`src/rtl/cuenta_pkg.sv`:
```
`default_nettype none
// ============================================================================
// Module   : cuenta_pkg
// Purpose  : Shared definitions for the cuenta_regresiva down-counter:
//            FSM state width and state encodings.
// Contents : c_state_w  - state register width
//            state_t    - ST_IDLE=0, ST_RUN=1, ST_DONE=2 (code 3 unused)
// Revision : 1.0 - initial release
// ============================================================================
package cuenta_pkg;

  localparam int c_state_w = 2;

  typedef enum logic [c_state_w-1:0] {
    ST_IDLE = 2'd0,
    ST_RUN  = 2'd1,
    ST_DONE = 2'd2
  } state_t;

endpackage : cuenta_pkg
`default_nettype wire

```
`src/rtl/cuenta_regresiva_decrementador.sv`:
```
`default_nettype none
// ============================================================================
// Module   : decrementador
// Purpose  : Combinational next-value logic for the down-counter, q_next = q-1
//            at WIDTH bits. Counterpart of the team's incrementer.
// Ports    : q      in  WIDTH  current count
//            q_next out WIDTH  current count minus one
// Revision : 1.0 - initial release
// ============================================================================
module decrementador #(
  parameter int WIDTH = 3
) (
  input  logic [WIDTH-1:0] q,
  output logic [WIDTH-1:0] q_next
);

  // The caller never applies this result while q==0, so wrap is never seen.
  assign q_next = q - WIDTH'(1);

endmodule : decrementador
`default_nettype wire

```
`src/rtl/cuenta_regresiva.sv`:
```
`default_nettype none
// ============================================================================
// Module   : cuenta_regresiva
// Purpose  : Loadable down-counter/timer. Loads a start value, counts Q down
//            to 0 one per clock (pausable), then pulses done for one cycle.
//            With AUTO_RELOAD=1 the latched start value is reloaded and the
//            count repeats until abort.
// Ports    : clk      in  1      clock, rising edge
//            rst      in  1      asynchronous active-high reset
//            start    in  1      begin a count (honoured in IDLE only)
//            load_val in  WIDTH  start value, sampled with start
//            pause    in  1      hold Q while running
//            abort    in  1      back to IDLE with Q=0, highest priority
//            Q        out WIDTH  current count (registered)
//            busy     out 1      state is RUN or DONE
//            done     out 1      state is DONE (one-cycle pulse)
//            zero     out 1      Q==0
// Revision : 1.0 - initial release
// ============================================================================
module cuenta_regresiva
  import cuenta_pkg::*;
#(
  parameter int WIDTH       = 3,
  parameter bit AUTO_RELOAD = 1'b0
) (
  input  logic             clk,
  input  logic             rst,
  input  logic             start,
  input  logic [WIDTH-1:0] load_val,
  input  logic             pause,
  input  logic             abort,
  output logic [WIDTH-1:0] Q,
  output logic             busy,
  output logic             done,
  output logic             zero
);

  state_t           r_state;
  logic [WIDTH-1:0] r_q;
  logic [WIDTH-1:0] r_reload;
  logic [WIDTH-1:0] w_q_dec;

  decrementador #(
    .WIDTH (WIDTH)
  ) u_dec (
    .q      (r_q),
    .q_next (w_q_dec)
  );

  always_ff @(posedge clk or posedge rst) begin
    if (rst) begin
      r_state  <= ST_IDLE;
      r_q      <= '0;
      r_reload <= '0;
    end else if (abort) begin
      r_state <= ST_IDLE;
      r_q     <= '0;
    end else begin
      case (r_state)
        ST_IDLE: begin
          if (start) begin
            r_q      <= load_val;
            r_reload <= load_val;
            r_state  <= (load_val != '0) ? ST_RUN : ST_DONE;
          end
        end
        ST_RUN: begin
          if (r_q == '0) begin
            // Not reachable in normal operation; finish rather than wrap.
            r_state <= ST_DONE;
          end else if (!pause) begin
            r_q <= w_q_dec;
            if (r_q == WIDTH'(1)) begin
              r_state <= ST_DONE;
            end
          end
        end
        ST_DONE: begin
          if (AUTO_RELOAD) begin
            r_q     <= r_reload;
            r_state <= (r_reload != '0) ? ST_RUN : ST_DONE;
          end else begin
            r_q     <= '0;
            r_state <= ST_IDLE;
          end
        end
        default: begin
          // Unused encoding: recover to a clean idle.
          r_state <= ST_IDLE;
          r_q     <= '0;
        end
      endcase
    end
  end

  assign Q    = r_q;
  assign busy = (r_state == ST_RUN) || (r_state == ST_DONE);
  assign done = (r_state == ST_DONE);
  assign zero = (r_q == '0);

endmodule : cuenta_regresiva
`default_nettype wire
```
`config.mk`:
```
export PLATFORM = ihp-sg13g2
export DESIGN_NAME = cuenta_regresiva
export DESIGN_NICKNAME = d
export VERILOG_FILES = /design/src/rtl/cuenta_pkg.sv /design/src/rtl/cuenta_regresiva_decrementador.sv /design/src/rtl/cuenta_regresiva.sv
export SDC_FILE = /design/constraint.sdc
export NUM_CORES = 1
export LEC_CHECK = 0
export BUFFER_PORTS_ARGS = -buffer_cell sg13g2_buf_2
export CAP_MARGIN = 20
export CORE_AREA = 20 20 83 86
export CTS_CLUSTER_SIZE = 6
export DETAILED_ROUTE_END_ITERATION = 8
export DIE_AREA = 0 0 103 106
export PLACE_DENSITY_LB_ADDON = 0.2
export SYNTH_ARGS = -nofsm -noshare
export SYNTH_HDL_FRONTEND = slang
export SYNTH_SLANG_ARGS = --single-unit
```
`constraint.sdc`:
```
create_clock -name clk -period 0.9 [get_ports clk]
set_input_delay 0.09 -clock clk [delete_from_list [all_inputs] [get_ports clk]]
set_output_delay 0.09 -clock clk [all_outputs]
set_load 0.02 [all_outputs]
```
* After elaboration in Yosys (flattened, before gate mapping) *
Cells that the tools add are included.

word-level totals
  register bits = 5
  output and inout bits = 6

operators by class
  reduce and logical (&&, ||, !) cells = 6
  add/subtract/negate cells = 1
  equality and inequality tests = 8
  muxes and demuxes = 12

operators with widths
  kind                                                 number
  two-way mux 2 bit                                    6
  two-way mux 3 bit                                    4
  inequality test 3 bit, second input constant         3
  inequality test 4 bit, second input constant         2
  one-hot mux 3 bit (2 select lines)                   1
  AND reduction 3 bit                                  2
  one-hot mux 2 bit (2 select lines)                   1
  equality test 3 x 1 -> 1 bit, second input constant  1
  logical NOT 3 bit                                    1
  nonzero test 3 bit                                   1
  subtractor 3 x 1 -> 3 bit, second input constant     1
  equality test 2 x 1 -> 1 bit, second input constant  1
  equality test 2 bit, second input constant           1
  logical NOT 2 bit                                    1
  logical OR 1 bit                                     1

* Longest topological paths before layout *
Gate-level depths: netlist (run 1).

  depth in word-level cells = 6
  mapped depth = 3
  gate-level depth less buffers = 3

* By module *
Synthesis (run 1) repeated with hierarchy kept, for this count alone.

second synthesis, totals
  cells, all modules = 46
  area total of the unflattened synthesis = 655.0 um^2

modules (own cells, without submodules)
  module            cells an instance  instances  area an instance (um^2)  seq. area each (um^2)
  cuenta_regresiva  42                 1          609.6                    244.9
  decrementador     4                  1          45.4                     0.0

* Worst setup path before layout (run 1) *
Ideal clock, no wire load.

  path type = reg2reg
  from = register r_state[0]
  to = register r_q[1], in the netlist Q[1]
  setup slack = 196 ps
  arrival time = 566 ps
  setup time = 138 ps
  cell stages (with the launch flop) = 4
  path buffers = 0
  path through = dfrbpq_1 nor2b_2 nand3b_1 a221oi_1

between the ends
  longest elaborated chain between the ends = 3
  elaborated cells on any way between the ends = 8
  classes of those cells = eq/ne: 4; mux: 2; reduce/logical: 2

ends and longest elaborated chain
  what                                                                                          line                    text
  start, declared                                                                               cuenta_regresiva.sv:38  state_t r_state;
  start signal, assigned                                                                        cuenta_regresiva.sv:64  r_state <= (load_val != '0) ? ST_RUN : ST_DONE;
  start signal, assigned                                                                        cuenta_regresiva.sv:81  r_state <= (r_reload != '0) ? ST_RUN : ST_DONE;
  equality test 2 x 1 -> 1 bit / logical NOT 2 bit (equally long branches)                      -
  inequality test 3 bit (no line) / one-hot mux 3 bit (2 select lines) (equally long branches)  -
  AND reduction 3 bit (no line) / two-way mux 3 bit (equally long branches)                     -
  end signal, assigned                                                                          cuenta_regresiva.sv:62  r_q <= load_val;
  end signal, assigned                                                                          cuenta_regresiva.sv:72  r_q <= w_q_dec;
  end signal, assigned                                                                          cuenta_regresiva.sv:80  r_q <= r_reload;
  end, declared                                                                                 cuenta_regresiva.sv:39  logic [WIDTH-1:0] r_q;

Parallel ways exist; a longest one is shown, timed or not.
A chain may end at the register's enable or synchronous reset.

* Final worst setup path (run 1) *
Ends and elaborated chain as after synthesis.

==> results of run 1 <==
==> power breakdown <==
| part | switching, mW | total [mW] | internal (mW) |
|---|---|---|---|
| clock | 0.0571 | 0.126 | 0.0687 |
| sequential | 0.0167 | 0.340 | 0.323 |
| combinational | 0.0580 | 0.109 | 0.0509 |
| total | 0.132 | 0.575 | 0.443 |
==> registers in the layout (all words and copies together) (netlist names) <==
register	count
r_state	2
Q	3
==> cells in the mapped netlist <==
library cell  instances
nand2b_1              3
mux2_1                1
nand3b_1              1
nand2_1               3
a221oi_1              2
or3_1                 1
and2_1                1
inv_1                 2
a21oi_1               3
dfrbpq_1              5
nor2b_2               1
nor3_1                1
nor2b_1               2
nor2_1                5
nand3_1               1
o21ai_1               4
or2_1                 2
xor2_1                1
==> cell families (layout without fill, tap and decap cells) <==
family / Yosys count / after routing / share of synthesized area, %
DFF: 5 / 5 / 43.1
muxes: 1 / 1 / 3.19
and+or+nand+nor: 21 / 21 / 32.9
xor gates and xnor gates: 1 / 1 / 2.56
AOI/OAI and AO/OA: 9 / 9 / 16.3
buffers and inverters: 2 / 19 / 1.92
==> area by class of cell <==
class | count | area [µm²]
Fill cell | 296 | 3060
Multi-Input combinational cell | 32 | 312
Sequential cell | 5 | 245
Timing Repair Buffer | 13 | 118
Clock buffer | 3 | 27.2
Inverter | 2 | 10.9
Clock inverter | 1 | 5.44
==> worst paths after layout <==
kind | start | endpoint | slack, ps | cells past startpoint
max in group asynchronous | rst | Q[1] | 630 | 2
worst min register to register | Q[1] | Q[1] | 340 | 1
worst max register to register | r_state[0] | Q[1] | 130 | 3
worst max-delay path | r_state[0] | Q[1] | 130 | 3
min in group asynchronous | rst | Q[2] | 250 | 2
worst min-delay path | abort | r_state[0] | 150 | 3
==> routing by layer <==
layer / GRT usage [%] / vias up / wire length [µm]
Metal1: - / 173 / -
Metal2: 4.37 / 139 / 651
Metal4: 0 / 0 / 0
Metal3: 3.49 / 0 / 724
Metal5: 0 / - / 0
==> stage by stage <==
stage	total power, mW	util, %	std cells	worst slack [ps]	area [µm²]
after floorplan	0.406	-	39	196	568
after global placement	0.456	18.2	52	151	686
after detailed placement	0.456	18.2	52	127	686
after CTS	0.581	19.0	56	112	719
after global routing	0.604	19.0	56	23.8	719
final	0.575	19.0	56	127	719
==> worst max-delay path, delay by kind of cell, from the launching register on <==
kind / cells / cell delay [ps]
AOI/OAI and AO/OA: 1 / 120
DFF: 1 / 260
and+or+nand+nor: 2 / 250
==> reports/results.txt, run 1 <==
The final critical-path share of the clock period was 85.9%; the cell area after synthesis was 568 µm². The run finished with clean final reports. Across the run, the number of max-cap violations was 0. The number of storage elements in the synthesis netlist was 5.

The source-to-sink clock delay at the later pin of the worst-skew pair was 140 ps. The HPWL after detailed placement is 1190 µm. Max-fanout violation count: 0. After detailed routing, the number of vias per cell comes to 5.57. The length of the first detailed-routing pass in iterations is 3. Setup repair after global routing left no endpoint under its margin.

TritonCTS built the clock tree. Clock-pin slew was measured on the worst setup and hold paths at 40 ps. The maximum clock path buffer count came out at 2. For this configuration, the core starts out at a cell density of 15.0%. The tools report the total wire length as 1380 µm. The maximum level of the CTS H-tree came out at 1. In this run the remaining antenna-violating nets after routing total 0. On the critical path, the stage with the largest delay is an instance of dfrbpq_1. After clock tree synthesis, the flow added hold-fix buffers numbering 0.

The remaining routing DRC violations was 0. The cell area power density is 800 mW/mm². The worst setup path is launched from a flop. For the pin with the worst max-slew slack, the measured transition is 191 ps. Total negative setup slack: 0 ps. The ratio of cells with drive above 1 in the final layout was 30.4%; the number of hold violations in the final report was 0.

Synthesis produced 39 cells. The floorplan step set the die height to 106 µm. STA puts the critical path data required time at 910 ps. For this run, the post-layout net count is 65.

The critical path is of the reg2reg type. The starting DRC count in detailed routing was 12. The sequential cell area fraction in the yosys report is 43.1%.

The tools report the library cell used as clock root buffer as buf_2. The core region is 0.00377 mm². The routed design could run at a clock period as short as 773 ps. The repair_antennas step left the layout with diodes totalling 0. From synthesis to final layout, the design area changed by 26.5%.

The via count of the first global-routing pass is 343, and the area fraction of the dominant cell type after synthesis is 43.1%. In this run the count of I/O pins placed on the die edge is 14. The run gives 0 as the number of well taps. The post-CTS setup buffer count came out at 0. Across the routed clock network, the largest skew measured is 0.437 ps. In this run the static leakage power is 189 nW. Buffers inserted during clock tree synthesis total 3.

The worst-case IR drop observed on VDD is 1.88 mV. Port buffering added 13 buffers. When the netlist entered floorplanning its net count stood at 47. Maximum cell stage delay along the critical path: 260 ps. For the total die area, the log shows 0.0109 mm². The tools report the number of endpoints failing setup at the final stage as 0. Once the clock tree was built, the resizer swapped 0 gates to a different size. For the data arrival time of the critical path, the log shows 780 ps. Routability-driven placement finished with a final weighted congestion of 0.496. In the layout the commonest cells are 16 x buf_2, 5 x dfrbpq_1, 5 x nor2_1.

Number of clock sinks: 5. Static timing analysis puts the maximum clock frequency at 1.29 GHz. The peak fanout along the critical path was 8; the overflow left after global routing was 0.

The headroom to the max-slew limit was 92.4%. The warning count from the yosys run is 1. Traced cell by cell, the critical path runs through nor2b_2 > nand3b_1 > a221oi_1. The library cell used most frequently in the layout, excluding fill and tap cells, is buf_2.

After detailed routing, the average wire length per cell comes to 24.6 µm. The initial antenna violation count came out at 0. Ranked by total cell area, the synthesized netlist is headed by dfrbpq_1 43%, nor2_1 6.4%, o21ai_1 6.4%, a221oi_1 5.1%, a21oi_1 4.8%. The count of pins over their slew limit came out at 0. The die span in x is 103 µm, and the total routing resource utilization after global routing is 1.94%. The average instance in the mapped netlist occupies 14.6 µm². The maximum number of pins on one net before global-route repair was 9.

The library cell with the largest summed area after synthesis was dfrbpq_1. The first global-routing pass estimated 2070 µm of wire. The path class of the tightest hold or removal check is in2reg. The floorplan has 16 rows. On the final layout, the worst hold slack is 155 ps. The type of destination of the critical path was a flop. The tools report the detailed-route via count as 312. The distinct cell type count of the synthesized netlist came out at 18.
No activity file was read; power rests on OpenSTA's default activity.
==> run 2, diff against run 1 <==
- CORE_AREA: 20 20 83 86 -> 24 24 87 90
- DIE_AREA: 0 0 103 106 -> 0 0 111 114
==> run 2 against run 1 <==
Wire length down 2.5%. Register-to-register slack about the same. Via count down 5.8%. Power down 0.68%. Critical endpoint unchanged.
==> reports/results.txt, run 2 (synthesized netlist as in run 1, its figures left out) <==
Measured on the finished design, the core utilization comes to 18.9%. For the reported max-cap violation count, the log shows 0. Adding up every negative setup slack in the final design gives 0 ps. The clock arrives with 3.87 ps of skew. The library cell used as clock root buffer was buf_2. The antenna diode instance count is 0, and the total die area is 0.0127 mm². The residual antenna-violating net count after detailed routing is 0, and the number of well taps is 0. Cells with a size suffix above 1 make up 30.4% of the layout.

The count of nets after finishing is 65, and the max-fanout violation count is 0. At the worst endpoint, the arrival time is 770 ps. Entering global routing, the biggest net connects 9 pins. Once detailed placement completed, the half-perimeter wirelength came to 1150 µm. The total overflow left after global routing is 0. For the finished layout, the period the worst path requires is 776 ps.

Input and output buffers added on the ports amount to 13. The worst vdd rail ir drop was 1.34 mV; the endpoint required time on the critical path was 900 ps. For this design the static power due to leakage is 192 nW. The flip-flop count of the largest register after layout came out at 3. Setup violations remaining at the end of the flow were counted as 0. Setup repair after global routing left no endpoint under its margin. For the maximum level of the CTS H-tree, the log shows 1.

The total routing resource utilization after global routing was 1.60%. The min-delay analysis places its worst path in the category in2reg. The actual transition at the worst max-transition pin came out at 172 ps. At the later pin of the worst-skew pair, clock insertion delay measures 140 ps. The length of the first detailed-routing pass in iterations is 2, and the die span in x is 111 µm.

The hold-fix buffer count after cts is 0, and the initial antenna violation count is 0. The top cell types in the final layout, fill and taps aside, are 16 x buf_2, 5 x dfrbpq_1, 5 x nor2_1. The placer congestion estimate was 0.495; the signed area change from the synthesized netlist to the final layout was 26.5%.

TritonCTS built the clock tree. For this design the top-level I/O count stands at 14. The via count of the first global-routing pass came out at 302. Buffers inserted during clock tree synthesis total 3.

Counting every sink on the clock net gives 5. The number of hold violations in the final report is 0. The worst setup path is captured at a flop. The library cell used most frequently in the layout, excluding fill and tap cells, is buf_2. The critical path is of the reg2reg type. The die height came out at 114 µm. The tools report the initial core utilization as 14.9%. The post-cts sizing count is 0, and the peak fanout along the critical path is 8. The final critical-path share of the clock period is 86.2%, and the detailed-route via count is 294. The region available for standard cell placement spans 0.00380 mm². The total wire length was 1340 µm; the first-pass GRT wire length was 1990 µm. The run finished with clean final reports. The run gives 16 as the row count.

Dividing the detail-routed wire length by the instance count gives 23.9 µm. Power spread over the standard cell area amounts to 795 mW/mm². The register clock-pin slew on the reported worst setup and hold paths came out at 40 ps. The first routing iteration left 23 violations.

The layout has 292 filler cells. The detailed-route vias per instance is 5.25, and the maximum clock rate is 1.29 GHz. The count of pins over their slew limit was 0; the maximum clock path buffer count was 2. STA classifies the critical path startpoint as a flop. Measured against its own limit, the worst slew margin works out to 93.2%.

In the routed design, unresolved DRC markers number 0. For the post-CTS setup buffer count, the log shows 0.
run 2: cell counts in the layout (fill, tap and decap cells not counted):
No cell type changed its count.
run 2: area by class of cell:
cell class	instances	area, µm²	share of cell area (%)
inverter	2	10.9	1.52
clock inverter	1	5.44	0.758
clock buffer	3	27.2	3.79
multi-input combinational	32	312	43.4
sequential	5	245	34.1
timing repair buffer	13	118	16.4
run 2: where the power goes:
group	switching (mW)	internal, mW	total (mW)
clock	0.0530	0.0686	0.122
sequential	0.0168	0.323	0.340
combinational	0.0581	0.0509	0.109
run 2: metal layers:
layer	vias to the layer above	wire length, µm	track usage [%]
Metal3	0	662	2.67
Metal2	122	678	3.90
Metal4	0	0	0
Metal1	172	-	-
Metal5	-	0	0
run 2: stage by stage:
step / setup WS [ps] / cells / cell area [µm²] / hold WS (ps) / power [mW]
2_1_floorplan: 196 / 39 / 568 / 218 / 0.406
3_3_place_gp: 130 / 52 / 686 / 308 / 0.457
3_5_place_dp: 148 / 52 / 686 / 306 / 0.455
4_1_cts: 111 / 56 / 719 / 156 / 0.577
5_1_grt: 24.3 / 56 / 719 / 149 / 0.606
6_report: 124 / 56 / 719 / 157 / 0.571
run 2: final timing paths:
path	cells after the start	endpoint	slack, ps	start
max	3	Q[1]	120	r_state[0]
min	3	r_state[0]	160	abort
max reg2reg	3	Q[1]	120	r_state[0]
min reg2reg	1	Q[1]	340	Q[1]
max in group asynchronous	2	Q[1]	620	rst
min in group asynchronous	2	Q[2]	250	rst
run 2: critical path, cell delays in order, from the launching register on:
cell and delay [ps]:
dfrbpq_1 260, nor2b_2 160, nand3b_1 90, a221oi_1 120
==> run 3, diff against run 2 <==
- CELL_PAD_IN_SITES_DETAIL_PLACEMENT: not set -> 1
- CELL_PAD_IN_SITES_GLOBAL_PLACEMENT: not set -> 1
==> run 3 against run 2 <==
Sequential share of layout area shrank 0.68 points. Worst hold slack better by 1.6 ps. Clock-buffer cell count unchanged. Clock power about the same. Global-route usage grew 0.27 points. Die area unchanged. Flip-flop and latch count did not move. Combinational power up 7%. Clock skew fell by 2.4 ps. Final area grew 2.0%. Critical path type is now reg2out. Critical endpoint is now busy. Largest power group unchanged.
==> reports/results.txt, run 3 (synthesized netlist as in run 1, its figures left out) <==
The startpoint identified for the worst hold timing path is abort. The library cell used as clock root buffer is buf_2. The initial core utilization came out at 14.9%.

Summing over every cut layer, the via total after detailed routing is 324. Entering global routing, the biggest net connects 9 pins. The instance count on the critical path was 3; the placer congestion estimate was 0.494. The library cell used most frequently in the layout, excluding fill and tap cells, is buf_2. Buffers placed on the I/O ports in this run total 13. Register clock-pin slew on the reported worst setup and hold paths: 40 ps.

For this block, the routed nets add up to 1510 µm of wire. For this run the aggregate overflow at the end of global routing stands at 0. The most critical setup path has its startpoint at r_state[0]. The tools report the initial antenna violation count as 0. Among cell families on the critical path, the largest total delay comes from buffers and inverters. The tool flagged a number of max-cap violations equal to 0. The die height was 114 µm; the worst slack at placement was 169 ps. Worst min-delay path category: in2reg. TritonCTS built the clock tree.

The flip-flop count of the largest register after layout works out to 3. For the remaining routing DRC violations, the log shows 0. The clock reaches the later pin of the worst-skew pair after 140 ps.

Along the worst path, the maximum fanout reaches 6. For this run, the slowest stage of the critical path takes 230 ps. The tools report the max-fanout violation count as 0. At the pin with the least slew margin, the transition time is 175 ps. Together, buffers and inverters on the worst path number 2.

After clock tree synthesis, the flow added hold-fix buffers numbering 0. Setup violations remaining at the end of the flow were counted as 0. Setup repair after global routing left no endpoint under its margin. The number of hold violations in the final report was 0; the detailed-route vias per instance was 5.59. The maximum level of the CTS H-tree was 1.

Measured in cells, the most critical reg-to-reg path has a length of 3. Setup slack on the worst reg-to-reg path comes out at 160 ps. The logs give 0.0127 mm² for the total die area and 16 for the starting DRC count in detailed routing. At the end of the flow the core is filled with cells to 19.3%. Post-cts sizing count: 0. The run finished with clean final reports. Traced cell by cell, the critical path runs through buf_1 > xor2_1 > buf_2. The worst register-to-register path begins at r_state[0]. In the final timing run, aggregate negative setup slack is 0 ps.

From synthesis to final layout, the design area changed by 29.1%. The worst clock skew on the final layout was 1.49 ps. Setup slack closes at 71.5 ps. Category of the most critical setup path: reg2out. Hold is met by 159 ps. In this run the remaining antenna-violating nets after routing total 0.

In the final layout, the share of cells above drive strength 1 is 29.3%. Global routing used 1.87% of the available tracks across all layers. The core outline area was 0.00380 mm²; the cell area power density was 790 mW/mm².

STA puts the critical path data required time at 810 ps. The number of well taps is 0. The logs give 740 ps for the data arrival time of the critical path and 0 for the post-CTS setup buffer count. Row generation in the floorplan step produced 16 rows.

The run gives 67 as the count of nets after finishing. The via count of the first global-routing pass was 362; the maximum clock rate was 1.21 GHz. The routed design could run at a clock period as short as 828 ps. The type of destination of the critical path is an output pin. For this design, the slowest cell found on the critical path is dfrbpq_1. The count of pins over their slew limit was 0.

After legalization and detailed placement, the total HPWL measured 1270 µm. The top cell types in the final layout, fill and taps aside, are 16 x buf_2, 5 x dfrbpq_1, 5 x nor2_1. Clock tree synthesis found a total of 5 sinks. The number of top-level design ports was 14.

The leakage power figure is 187 nW, and the total power after layout is 579 µW. The die span in x works out to 111 µm. The final critical-path share of the clock period was 92.1%. The average routed wire per standard cell was 26.0 µm; the antenna diode instance count was 0. The worst setup path is launched from a flop.

For the maximum clock path buffer count, the log shows 2. The CTS buffer count was 3. The endpoint identified for the worst register-to-register timing path is Q[1]. VDD sags by at most 1.70 mV. The first-pass GRT wire length came out at 2410 µm. The headroom to the max-slew limit is 93.0%, and the length of the first detailed-routing pass in iterations is 4.

Last element of the critical path: busy.
-- run 3: cell count changes in the layout (fill, tap and decap cells not counted), sizes merged --
cell | previous run | this run
buf | 16 | 18
-- run 3: tightest hold or removal path, delay by kind of cell --
kind                   cells  cell delay [ps]
AO/OA/AOI/OAI              2               80
buffers and inverters      1               60
AND/OR/NAND/NOR            1               40
-- run 3: area by class of cell --
type | instances | area, µm²
clock buffers | 3 | 27.2
clock inverters | 1 | 5.44
fillers | 302 | 3070
inverters | 2 | 10.9
multi-input cells | 32 | 312
flip-flops and latches | 5 | 245
repair buffers | 15 | 132
-- run 3: metal layers --
layer	global-route usage [%]	wire length (µm)	vias up
Metal1	-	-	176
Metal2	3.90	646	146
Metal3	3.61	856	2
Metal4	0	5	0
Metal5	0	0	-
-- run 3: how the worst min path moves through the flow --
stage,slack (ps),to,depth (start not counted)
floorplan,220,Q[0],3
global placement,320,Q[0],4
detailed placement,310,r_state[1],3
CTS,160,Q[0],4
global route,180,r_state[0],3
finish,160,Q[0],4
-- run 3: where the power goes --
part / total [mW] / internal (mW) / switching, mW
combinational: 0.117 / 0.0530 / 0.0639
sequential: 0.338 / 0.323 / 0.0143
clock: 0.125 / 0.0686 / 0.0562
-- run 3: stage by stage --
stage	instance area (µm²)	instances
CTS	733	58
global route	733	58
floorplan	568	39
finish	733	58
detailed placement	700	54
global placement	700	54
